`config.mk`:
```
export PLATFORM = asap7
export DESIGN_NAME = pcileech_ft601_devmodel
export DESIGN_NICKNAME = d
export VERILOG_FILES = /design/src/rtl/pcileech_ft601_devmodel.sv
export SDC_FILE = /design/constraint.sdc
export NUM_CORES = 1
export LEC_CHECK = 0
export BUFFER_PORTS_ARGS = -buffer_cell BUFx2_ASAP7_75t_R
export CAP_MARGIN = 30
export CELL_PAD_IN_SITES_DETAIL_PLACEMENT = 1
export CELL_PAD_IN_SITES_GLOBAL_PLACEMENT = 1
export CORE_MARGIN = 1.2
export CORE_UTILIZATION = 35
export CORNER = BC
export CTS_CLUSTER_SIZE = 24
export DETAILED_ROUTE_END_ITERATION = 8
export PLACE_DENSITY_LB_ADDON = 0.1
export REMOVE_ABC_BUFFERS = 1
export SLEW_MARGIN = 0
export SYNTH_ARGS = -nofsm -noshare
export SYNTH_HDL_FRONTEND = slang
export SYNTH_SLANG_ARGS = --single-unit
```
`constraint.sdc`:
```
# times in ps, capacitances in fF
create_clock -name clk -period 470 [get_ports clk]
set_input_delay 94 -clock clk [delete_from_list [all_inputs] [get_ports clk]]
set_output_delay 94 -clock clk [all_outputs]
set_load 1 [all_outputs]
```
`src/rtl/pcileech_ft601_devmodel.sv`:
```
// ----------------------------------------------------------------------------
// pcileech_ft601_devmodel
//
// Behavioural but synthesizable stand-in for the FT601 chip on the
// FT245-style 32-bit synchronous FIFO bus. The FPGA-side FT601 controller
// talks to this block exactly as it would talk to silicon. A simple host word
// interface replaces the USB side: it fills the host-to-FPGA (RX) FIFO and
// drains the FPGA-to-host (TX) FIFO. Intended for loopback builds and benches.
//
// Ports
//   clk, rst          : shared bus clock, synchronous active-high reset
//   ft_data_in, ft_be : data and byte enables driven by the FPGA
//   ft_oe_n, ft_rd_n,
//   ft_wr_n, ft_siwu_n: FPGA bus strobes (SIWU has no effect on this model)
//   ft_data_out       : word the device drives onto the bus
//   ft_data_oe        : device owns the bus (tristate enable)
//   ft_rxf_n          : low while the device offers RX data
//   ft_txe_n          : low while the device can accept TX data
//   host_din, host_din_wr_en, host_din_full          : RX FIFO push side
//   host_rd_en, host_dout, host_dout_valid,
//   host_tx_empty                                    : TX FIFO pop side
//   err_flags         : sticky protocol errors
//                       [0] RD_N low while OE_N high
//                       [1] WR_N low while OE_N low
//                       [2] TX write dropped because the FIFO was full
//                       [3] TX write with partial byte enables
// ----------------------------------------------------------------------------
module pcileech_ft601_devmodel #(
   parameter int RX_DEPTH   = 16,
   parameter int TX_DEPTH   = 16,
   parameter int TXE_SLACK  = 4,
   parameter int MAX_BURST  = 8,
   parameter int GAP_CYCLES = 3
) (
   input  logic        clk,
   input  logic        rst,
   input  logic [31:0] ft_data_in,
   input  logic [3:0]  ft_be,
   input  logic        ft_oe_n,
   input  logic        ft_rd_n,
   input  logic        ft_wr_n,
   input  logic        ft_siwu_n,
   output logic [31:0] ft_data_out,
   output logic        ft_data_oe,
   output logic        ft_rxf_n,
   output logic        ft_txe_n,
   input  logic [31:0] host_din,
   input  logic        host_din_wr_en,
   output logic        host_din_full,
   input  logic        host_rd_en,
   output logic [31:0] host_dout,
   output logic        host_dout_valid,
   output logic        host_tx_empty,
   output logic [3:0]  err_flags
);

   localparam int RX_AW = $clog2(RX_DEPTH);
   localparam int TX_AW = $clog2(TX_DEPTH);
   localparam int BC_W  = $clog2(MAX_BURST + 1);
   localparam int GC_W  = $clog2(GAP_CYCLES + 1);

   typedef logic [RX_AW-1:0] rx_ptr_t;
   typedef logic [RX_AW:0]   rx_cnt_t;
   typedef logic [TX_AW-1:0] tx_ptr_t;
   typedef logic [TX_AW:0]   tx_cnt_t;
   typedef logic [BC_W-1:0]  burst_t;
   typedef logic [GC_W-1:0]  gap_t;

   typedef enum logic [1:0] {
      RX_IDLE,
      RX_READY,
      RX_GAP
   } rx_state_t;

   localparam rx_cnt_t RX_FULL    = rx_cnt_t'(RX_DEPTH);
   localparam tx_cnt_t TX_FULL    = tx_cnt_t'(TX_DEPTH);
   localparam tx_cnt_t TX_SLACK   = tx_cnt_t'(TXE_SLACK);
   localparam burst_t  BURST_LAST = burst_t'(MAX_BURST - 1);
   localparam gap_t    GAP_LAST   = gap_t'(GAP_CYCLES - 1);

   // RX side storage and control
   logic [31:0] rx_mem [RX_DEPTH];
   rx_ptr_t     rx_wr_ptr;
   rx_ptr_t     rx_rd_ptr;
   rx_cnt_t     rx_count;
   rx_cnt_t     rx_count_next;
   logic        rx_push;
   logic        rx_pop;
   rx_state_t   rx_state;
   rx_state_t   rx_state_next;
   burst_t      burst_cnt;
   gap_t        gap_cnt;

   // TX side storage and control
   logic [31:0] tx_mem [TX_DEPTH];
   tx_ptr_t     tx_wr_ptr;
   tx_ptr_t     tx_rd_ptr;
   tx_cnt_t     tx_count;
   tx_cnt_t     tx_count_next;
   tx_cnt_t     tx_free_next;
   logic        tx_req;
   logic        tx_push;
   logic        tx_pop;
   logic        tx_overflow;

   logic [3:0]  err_q;

   // SIWU is accepted on the pin list but has no effect on this model.
   logic        unused_siwu;
   assign unused_siwu = ft_siwu_n;

   // The device drives the bus whenever the controller enables its outputs;
   // data comes straight from the registered read pointer so a new word shows
   // up one cycle after each pop.
   assign ft_data_oe  = !ft_oe_n;
   assign ft_data_out = rx_mem[rx_rd_ptr];
   assign err_flags   = err_q;

   // A pop needs the full read handshake and the FSM advertising data. A push
   // at full is still taken when a pop frees a slot on the same edge.
   assign rx_pop  = !ft_oe_n && !ft_rd_n && (rx_count != '0) && (rx_state == RX_READY);
   assign rx_push = host_din_wr_en && ((rx_count != RX_FULL) || rx_pop);

   // TX writes beyond capacity are dropped rather than overwriting data.
   assign tx_req      = !ft_wr_n;
   assign tx_overflow = tx_req && (tx_count == TX_FULL);
   assign tx_push     = tx_req && !tx_overflow;
   assign tx_pop      = host_rd_en && (tx_count != '0);

   // Occupancy after this edge; every registered flag is derived from these
   // so the flags line up with the count the next cycle will see.
   always_comb begin
      rx_count_next = rx_count;
      case ({rx_push, rx_pop})
         2'b10:   rx_count_next = rx_count + rx_cnt_t'(1);
         2'b01:   rx_count_next = rx_count - rx_cnt_t'(1);
         default: rx_count_next = rx_count;
      endcase
      tx_count_next = tx_count;
      case ({tx_push, tx_pop})
         2'b10:   tx_count_next = tx_count + tx_cnt_t'(1);
         2'b01:   tx_count_next = tx_count - tx_cnt_t'(1);
         default: tx_count_next = tx_count;
      endcase
      tx_free_next = TX_FULL - tx_count_next;
   end

   // RX advertising state. A completed burst always forces a gap, even when
   // that pop also empties the FIFO. At the end of the gap the FSM passes
   // through idle without spending a cycle there, so RXF_N stays high for
   // exactly GAP_CYCLES cycles when data is still waiting.
   always_comb begin
      rx_state_next = rx_state;
      case (rx_state)
         RX_IDLE: begin
            if (rx_count_next != '0) begin
               rx_state_next = RX_READY;
            end
         end
         RX_READY: begin
            if (rx_pop && (burst_cnt == BURST_LAST)) begin
               rx_state_next = RX_GAP;
            end else if (rx_count_next == '0) begin
               rx_state_next = RX_IDLE;
            end
         end
         RX_GAP: begin
            if (gap_cnt == GAP_LAST) begin
               rx_state_next = (rx_count_next != '0) ? RX_READY : RX_IDLE;
            end
         end
         default: rx_state_next = RX_IDLE;
      endcase
   end

   // RX FIFO, burst/gap counters and RXF_N. The burst count restarts whenever
   // the FSM leaves the ready state; the gap counter only runs while the FSM
   // stays in the gap so a later gap always starts from zero.
   always_ff @(posedge clk) begin
      if (rst) begin
         rx_state      <= RX_IDLE;
         rx_wr_ptr     <= '0;
         rx_rd_ptr     <= '0;
         rx_count      <= '0;
         burst_cnt     <= '0;
         gap_cnt       <= '0;
         ft_rxf_n      <= 1'b1;
         host_din_full <= 1'b0;
         for (int i = 0; i < RX_DEPTH; i++) begin
            rx_mem[i] <= '0;
         end
      end else begin
         rx_state      <= rx_state_next;
         rx_count      <= rx_count_next;
         ft_rxf_n      <= (rx_state_next != RX_READY);
         host_din_full <= (rx_count_next == RX_FULL);
         if (rx_push) begin
            rx_mem[rx_wr_ptr] <= host_din;
            rx_wr_ptr         <= rx_wr_ptr + rx_ptr_t'(1);
         end
         if (rx_pop) begin
            rx_rd_ptr <= rx_rd_ptr + rx_ptr_t'(1);
         end
         if (rx_state_next != RX_READY) begin
            burst_cnt <= '0;
         end else if (rx_pop) begin
            burst_cnt <= burst_cnt + burst_t'(1);
         end
         if ((rx_state == RX_GAP) && (rx_state_next == RX_GAP)) begin
            gap_cnt <= gap_cnt + gap_t'(1);
         end else begin
            gap_cnt <= '0;
         end
      end
   end

   // TX storage has no reset; the pointers and count define what is valid.
   always_ff @(posedge clk) begin
      if (!rst && tx_push) begin
         tx_mem[tx_wr_ptr] <= ft_data_in;
      end
   end

   // TX pointers, host pop register and TXE_N. TXE_N rises while TXE_SLACK-1
   // entries remain free so strobes already in flight in the controller still
   // land in the FIFO.
   always_ff @(posedge clk) begin
      if (rst) begin
         tx_wr_ptr       <= '0;
         tx_rd_ptr       <= '0;
         tx_count        <= '0;
         ft_txe_n        <= 1'b1;
         host_tx_empty   <= 1'b1;
         host_dout       <= '0;
         host_dout_valid <= 1'b0;
      end else begin
         tx_count        <= tx_count_next;
         ft_txe_n        <= (tx_free_next < TX_SLACK);
         host_tx_empty   <= (tx_count_next == '0);
         host_dout_valid <= tx_pop;
         if (tx_push) begin
            tx_wr_ptr <= tx_wr_ptr + tx_ptr_t'(1);
         end
         if (tx_pop) begin
            host_dout <= tx_mem[tx_rd_ptr];
            tx_rd_ptr <= tx_rd_ptr + tx_ptr_t'(1);
         end
      end
   end

   // Sticky protocol error flags, cleared only by reset.
   always_ff @(posedge clk) begin
      if (rst) begin
         err_q <= '0;
      end else begin
         err_q <= err_q | {tx_req && (ft_be != 4'hF),
                           tx_overflow,
                           !ft_wr_n && !ft_oe_n,
                           !ft_rd_n && ft_oe_n};
      end
   end

endmodule

```
==> impl_metrics.yaml, run 1 <==
final_layout:
  antenna_cells: 0
  layout_commonest_cell: "DFFHQNx1"
  syn_to_final_growth_pct: 4.29
  multiInputGateArea_um2: 380
  fin_nets: 5986
  seqCellArea_um2: 322
  drive_gt1_frac: 0.216
  layout_common_cells: "DFFHQNx1, AO21x1, INVx1"
  nFillCells: 12400
cts:
  cts_hold_buf: 0
  clk_pin_slew_ps: 14
  postCtsSetupBuffers: 0
  cts_max_level: 3
  root_buffer: "BUFx16f"
  cts_resized: 0
  cts_sinks: 1103
  clk_path_buf_depth: 3
  numCtsBuffers: 66
  insertion_delay_ps: 76
  tritoncts: "done"
sta:
  fin_ws_ps: 18.9
  maxSlewHeadroom: 0.416
  max_freq_mhz: 2220
  period_needed_ps: 451
  worst_pin_slew_ps: 187
  slew_violations: 0
  finalClockSkew_ps: 8.10
  grt_setup_unrepaired: "no"
  hold_violations: 0
  post-route-period-util: 0.960
  tns_ps: 0
  setup_viol: 0
placement:
  pre_cts_ws_ps: 69.1
  place_congestion: 0.541
  dp_hpwl_um: 11500
  port_buffers: 148
drt:
  num_vias: 51000
  drtIter0Drc: 1064
  ant_nets: 0
  vias_per_cell: 7.98
  wl_per_cell_um: 2.97
  first_pass_iters: 4
  wl_um: 19000
  drc: 0
min_path:
  whs_path_depth: 1
  worstHoldStart: "gap_cnt[0]"
  min_to: "gap_cnt[0]"
  hold_class: "flip-flop to flip-flop"
grt:
  grt_pass1_wl_um: 27800
  grt_pass1_vias: 46800
  grt_use_total: 0.0907
  grt_overflow_total: 0
  grt_max_degree: 111
flow_run:
  drv_cap: 0
die:
  die_w_um: 49.4
  initial_utilization: 0.353
  rows: 173
  die-height_um: 49.4
  core_mm2: 0.00219
  io_pins: 150
  dieArea_mm2: 0.00244
power_and_ir_drop:
  total_power_mw: 10.6
  p_leak_nw: 546
  powerDensity_mw_per_mm2: 13100
  ir_drop_uv: 4650
worst_setup_path:
  path_class: "flip-flop to primary output"
  critPathCaptureType: "primary output"
  ff2ff_setup_slack_ps: 101
  r2r-start: "tx_count[2]"
  crit_path_start_kind: "flip-flop"
  required_ps: 376
  r2r-end: "host_tx_empty"
  arrival_ps: 357
  worstPathMaxFanout: 28
  ff2ff_path_depth: 12
synth:
  syn-cell-area_um2: 774
  synthCells: 6087
  yosysSeqAreaShare: 0.416
  synthArstFlopShare: 0
  ys.warnings.count: 1
  ys_ff_latch: 1103
  ys.flop_type: "DFFHQNx1"
  synth.distinct_cells: 41
  synth_area_per_cell_um2: 0.127
outcome:
  status: "finished clean"
## cells in the mapped netlist, types with 2 or more instances
cell type | number | area (µm²)
AND2x2 | 29 | 2.54
AND3x1 | 160 | 14.0
AND4x1 | 20 | 2.04
AND4x2 | 2 | 0.233
AND5x1 | 6 | 0.700
AO21x1 | 808 | 70.7
AO32x1 | 2 | 0.233
AOI21x1 | 5 | 0.583
BUFx12f | 15 | 3.94
BUFx2 | 458 | 33.4
BUFx3 | 78 | 6.82
BUFx4f | 18 | 2.10
BUFx6f | 7 | 1.02
DFFHQNx1 | 1103 | 322
FAx1 | 3 | 0.612
INVx1 | 600 | 26.2
NAND2x1 | 529 | 46.3
NAND3x1 | 3 | 0.481
NOR2x1 | 524 | 45.8
NOR3x1 | 193 | 31.0
OA211x2 | 485 | 56.6
OA21x2 | 229 | 23.4
OAI21x1 | 358 | 41.8
OR2x2 | 41 | 3.59
OR3x1 | 371 | 32.5
OR4x1 | 6 | 0.612
OR4x2 | 2 | 0.233
OR5x1 | 6 | 0.700
XNOR2x2 | 9 | 1.44
XOR2x2 | 6 | 0.962
## per-stage QoR
step	hold slack [ps]	cells	cell area, µm²	util
final	40.8	6384	807	0.368
after global routing	37.1	6384	807	0.368
after CTS	27.0	6382	806	0.367
after detailed placement	40.2	6270	770	0.351
after global placement	39.6	6267	769	0.351
after floorplan	38.2	5511	727	-
## cell families after synthesis
logic type	Yosys count	synth area share
adder cells (fa/ha/maj)	3	0.000791
AND/OR/NAND/NOR	1893	0.234
AO/OA/AOI/OAI	1895	0.252
buffers and inverters	1177	0.0951
XOR/XNOR	16	0.00333
flip-flops	1103	0.416
## how the worst max path moves through the flow
stage / end / startpoint / depth (start not counted) / slack (ps)
2_1_floorplan: ft_data_out[0] / flip-flop / 5 / -979
3_3_place_gp: host_tx_empty / ft_wr_n / 13 / 70
3_5_place_dp: host_tx_empty / ft_wr_n / 13 / 69
4_1_cts: ft_data_out[6] / flip-flop / 7 / 6
5_1_grt: ft_data_out[20] / flip-flop / 7 / 3
6_report: ft_data_out[6] / flip-flop / 7 / 19
## sequential cells by signal, summed over array words and instances (netlist names), 5 cells and up, named ones only
register,flops
tx_mem,512
rx_count,5
host_dout,32
rx_mem,512
tx_count,5
## metal layers
layer	routed length, µm	up-vias	GRT usage	part of all wire
M1	-	20000	-	-
M2	8370	29300	0.219	0.44
M3	9350	1431	0.191	0.49
M4	813	245	0.0141	0.043
M5	417	2	0.0147	0.022
M6	3	0	0	0.00016
M7	0	-	0	0
## where the power goes
| part | switching, mW | leakage (nW) | internal, mW |
|---|---|---|---|
| Sequential | 0.324 | 165 | 4.21 |
| Combinational | 1.22 | 345 | 1.27 |
| Clock | 1.35 | 36.4 | 2.22 |
## area by class of cell
class / instances / area share
well taps: 433 / 0.0156
multi-input cells: 3807 / 0.470
flip-flops and latches: 1103 / 0.399
clock buffers: 104 / 0.0436
repair buffers: 328 / 0.0381
clock inverters: 8 / 0.000957
inverters: 601 / 0.0327
## worst max-delay path, stage by stage (launching register included)
cell and delay [ps]:
DFFHQNx3 84, BUFx6f 38, BUFx3 32, OA211x2 40
OA21x2 19, AO21x1 18, AO21x1 17, BUFx2 15
Note: power is estimated with default switching activity, not from simulation.
==> run 2: changes to the inputs <==
Settings changed: RECOVER_POWER from default to 25, SLEW_MARGIN 0 to default.
==> run 2 against run 1 <==
Against the previous run: sequential share of layout area is 0.060 points higher; die area stayed put; count of clock-buffer cells in the layout stayed put; non-clock buffer count stayed put; routed wire length hardly changed; register-to-register slack hardly changed; via count hardly changed; largest power group unchanged; combinational power hardly changed.
==> impl_metrics.yaml, run 2 (synthesized netlist as in run 1, its figures left out) <==
final_layout:
  fin_nets: 5986
  layout_commonest_cell: "DFFHQNx1"
  seqCellArea_um2: 322
  nFillCells: 12400
  syn_to_final_growth_pct: 4.14
  drive_gt1_frac: 0.214
  layout_common_cells: "DFFHQNx1, AO21x1, INVx1"
  top_regs: "rx_mem: 512 flops, tx_mem: 512 flops, host_dout: 32 flops"
  multiInputGateArea_um2: 379
  antenna_cells: 0
grt:
  grt_pass1_vias: 46800
  grt_use_total: 0.0907
  grt_overflow_total: 0
  grt_max_degree: 111
  grt_pass1_wl_um: 27800
flow_run:
  drv_cap: 0
cts:
  clk_pin_slew_ps: 14
  cts_max_level: 3
  postCtsSetupBuffers: 0
  insertion_delay_ps: 78
  numCtsBuffers: 66
  cts_hold_buf: 0
  root_buffer: "BUFx16f"
  clk_path_buf_depth: 3
  cts_sinks: 1103
  cts_resized: 0
  tritoncts: "done"
min_path:
  whs_path_depth: 1
  hold_class: "flip-flop to flip-flop"
placement:
  dp_hpwl_um: 11500
  port_buffers: 148
  place_congestion: 0.541
  pre_cts_ws_ps: 69.1
sta:
  maxSlewHeadroom: 0.216
  worst_pin_slew_ps: 251
  slew_violations: 0
  tns_ps: 0
  grt_setup_unrepaired: "no"
  finalClockSkew_ps: 10.4
  max_freq_mhz: 2210
  fin_ws_ps: 17.4
  setup_viol: 0
  post-route-period-util: 0.963
  hold_violations: 0
  period_needed_ps: 453
worst_setup_path:
  arrival_ps: 359
  ff2ff_path_depth: 12
  cpMostUsedCell: "AO21x1"
  worstPathMaxFanout: 28
  crit_path_start_kind: "flip-flop"
  path_cells: "BUFx6f -> BUFx3 -> OA211x2 -> OA21x2 -> AO21x1 -> AO21x1 -> BUFx2"
  path_class: "flip-flop to primary output"
  slowest_stage: "DFFHQNx3"
  slowest_delay_ps: 84
  required_ps: 376
  critPathCaptureType: "primary output"
drt:
  dr_wl_m3_um: 9350
  first_pass_iters: 4
  wl_m4_um: 791
  ant_nets: 0
  drtIter0Drc: 1097
  drc: 0
  wl_m2_um: 8390
  wl_per_cell_um: 2.97
  vias_per_cell: 7.98
  num_vias: 50900
  wl_um: 18900
power_and_ir_drop:
  ir_drop_uv: 4650
  powerDensity_mw_per_mm2: 13200
  p_leak_nw: 544
die:
  die_w_um: 49.4
  rows: 173
  initial_utilization: 0.353
  dieArea_mm2: 0.00244
  io_pins: 150
  core_mm2: 0.00219
  die-height_um: 49.4
outcome:
  status: "finished clean"
==> run 2: cell types whose count changed in the layout (fill, tap and decap cells not counted), moves of 2 or more <==
cell / delta
OR3x1: +4
AND4x2: -7
BUFx3: -18
OR4x2: -2
OR3x2: -4
AND4x1: +7
BUFx6f: -5
OR4x1: +2
BUFx2: +25
==> run 2: through the flow <==
stage	instance area [µm²]	instances	hold WS [ps]	util	total power, mW
2_1_floorplan	727	5511	38.2	-	6.60
3_5_place_dp	770	6270	40.2	0.351	7.16
5_1_grt	806	6384	37.1	0.367	10.9
3_3_place_gp	769	6267	39.6	0.351	7.15
6_report	806	6384	40.8	0.367	10.6
4_1_cts	806	6382	27.0	0.367	10.7
==> run 2: worst paths after layout <==
check,to,slack (ps),start
max reg2reg,host_tx_empty,101,tx_count[2]
min,gap_cnt[0],41,gap_cnt[0]
min reg2reg,gap_cnt[0],41,gap_cnt[0]
max,ft_data_out[6],17,flip-flop
==> run 2: per-layer routing <==
layer  up-vias  GRT usage  share of wire
M7           -          0              0
M6           0          0        0.00016
M5           2     0.0147          0.022
M4         242     0.0141          0.042
M3        1373      0.191           0.49
M2       29300      0.219           0.44
M1       20000          -              -
==> run 2: cell type report <==
cell class / instances / area share
multi-input cells: 3807 / 0.471
flip-flops and latches: 1103 / 0.399
clock buffers: 104 / 0.0437
repair buffers: 328 / 0.0370
inverters: 601 / 0.0327
well taps: 433 / 0.0157
clock inverters: 8 / 0.000959
==> run 2: where the power goes <==
group	internal, mW	switching [mW]
Clock	2.22	1.35
Sequential	4.21	0.324
Combinational	1.27	1.22
Total	7.71	2.90
==> run 2: worst max-delay path, delay by kind of cell (launching register included) <==
family / cells / cell delay (ps)
flops: 1 / 84
compound gates: 4 / 94
buf+inv: 3 / 85
==> run 3: changes to the inputs <==
Settings changed: CORE_ASPECT_RATIO from default to 1.25.
==> run 3 against run 2 <==
Against the previous run: critical path depth down 1; via count fell by 0.39%; combinational power about the same; die area about the same; sequential share of layout area increased by 0.10 points; flip-flop and latch count is the same; worst setup slack worse by 4.2 ps; clock power is 5% lower; non-clock buffer count fell by 10.
==> impl_metrics.yaml, run 3 (synthesized netlist as in run 1, its figures left out) <==
sta:
  period_needed_ps: 457
  slew_violations: 0
  maxSlewHeadroom: 0.245
  max_freq_mhz: 2190
  setup_viol: 0
  hold_violations: 0
  worst_pin_slew_ps: 242
  tns_ps: 0
  finalClockSkew_ps: 9.60
  grt_setup_unrepaired: "no"
  post-route-period-util: 0.972
worst_setup_path:
  crit_path_start_kind: "flip-flop"
  arrival_ps: 363
  path_class: "flip-flop to primary output"
  path_cells: "BUFx6f -> OA211x2 -> OR3x1 -> AND3x1 -> AO21x1 -> BUFx2"
  slowest_stage: "OA211x2"
  required_ps: 376
  critPathBufInv: 2
  worstPathMaxFanout: 61
  slowest_delay_ps: 68
  crit_family: "compound AO/OA/AOI/OAI gates"
  r2r-start: "tx_count[2]"
  critPathCaptureType: "primary output"
cts:
  numCtsBuffers: 58
  root_buffer: "BUFx16f"
  insertion_delay_ps: 80
  cts_sinks: 1103
  cts_resized: 0
  postCtsSetupBuffers: 0
  clk_path_buf_depth: 3
  clk_pin_slew_ps: 20
  cts_hold_buf: 0
  tritoncts: "done"
  cts_max_level: 2
grt:
  grt_pass1_wl_um: 27900
  grt_pass1_vias: 47400
  grt_overflow_total: 0
  grt_use_total: 0.0906
  grt_max_degree: 131
power_and_ir_drop:
  sw_frac_of_total: 0.276
  power_frac_seq: 0.433
  powerDensity_mw_per_mm2: 13000
  p_int_mw: 7.54
  combPwrFrac: 0.241
  ir_drop_uv: 5370
  total_power_mw: 10.4
  power.switching_mw: 2.88
  power.share.clock: 0.327
  p_leak_nw: 539
final_layout:
  layout_common_cells: "DFFHQNx1, AO21x1, INVx1"
  design_area_um2: 804
  fin_nets: 5968
  fin_util: 0.365
  multiInputGateArea_um2: 379
  layout_commonest_cell: "DFFHQNx1"
  final_cell_count_no_fill: 6422
  seqCellArea_um2: 322
  nFillCells: 12400
  syn_to_final_growth_pct: 3.87
  drive_gt1_frac: 0.211
  top_regs: "rx_mem: 512 flops, tx_mem: 512 flops, host_dout: 32 flops"
  antenna_cells: 0
placement:
  placedCellCount: 6314
  dp_hpwl_um: 11500
  place_congestion: 0.534
  place_area_um2: 771
  port_buffers: 148
drt:
  wl_m2_um: 8090
  dr_wl_m3_um: 9790
  first_pass_iters: 4
  num_vias: 50700
  wl_um: 18900
  wl_per_cell_um: 2.95
  vias_per_cell: 7.90
  drtIter0Drc: 972
  ant_nets: 0
  wl_m4_um: 728
  drc: 0
  highest_layer: "M5"
min_path:
  worstHoldStart: "host_din[11]"
  hold_class: "input pin to flip-flop"
die:
  core_mm2: 0.00220
  io_pins: 150
  initial_utilization: 0.352
  die-height_um: 55.0
  rows: 194
  dieArea_mm2: 0.00244
  die_w_um: 44.5
flow_run:
  drv_cap: 0
outcome:
  status: "finished clean"
==> run 3: cell count changes in the layout (fill, tap and decap cells not counted), sizes merged <==
cell and delta:
CKINVDC +2, INV -1, BUF -16
==> run 3: layer usage <==
layer | vias up | global-route usage
M6 | 0 | 0
M4 | 166 | 0.0121
M1 | 19900 | -
M7 | - | 0
M3 | 1212 | 0.202
M2 | 29400 | 0.211
M5 | 0 | 0.0108
==> run 3: worst paths after layout <==
kind | slack (ps) | endpoint | cells after the start
worst min-delay path | 39 | rx_mem[12][11] | 2
worst min register to register | 40 | gap_cnt[0] | 1
worst max-delay path | 13 | ft_data_out[15] | 6
worst max register to register | 102 | tx_mem[1][11] | 8
==> run 3: final cells by class <==
class | count | share of cell area
Multi-Input combinational cell | 3807 | 0.472
Clock buffer | 98 | 0.0405
Timing Repair Buffer | 318 | 0.0355
Inverter | 601 | 0.0328
Tap cell | 486 | 0.0176
Clock inverter | 9 | 0.00165
Sequential cell | 1103 | 0.400
==> run 3: stage by stage <==
step           hold WS (ps)  setup slack, ps
3_3_place_gp           39.4             68.4
5_1_grt                34.1             6.12
3_5_place_dp           39.7             69.9
6_report               38.7             13.2
4_1_cts                24.8             14.1
2_1_floorplan          38.2             -979
==> run 3: worst reg2reg max path, stage by stage (launching register included) <==
cell,delay [ps]
DFFHQNx1,53
AND4x1,53
AOI211x1,58
AND3x1,37
AND3x2,39
BUFx6f,68
BUFx3,32
NOR2x1,8
AO21x1,12
==> run 3: power by group through the flow <==
stage                     Combinational [mW]  Clock [mW]  Sequential, mW
after floorplan                         1.91           0            4.69
after CTS                               2.53        3.46            4.52
after global placement                  2.52           0            4.64
final                                   2.51        3.40            4.51
after detailed placement                2.52           0            4.64
after global routing                    2.65        3.56            4.53
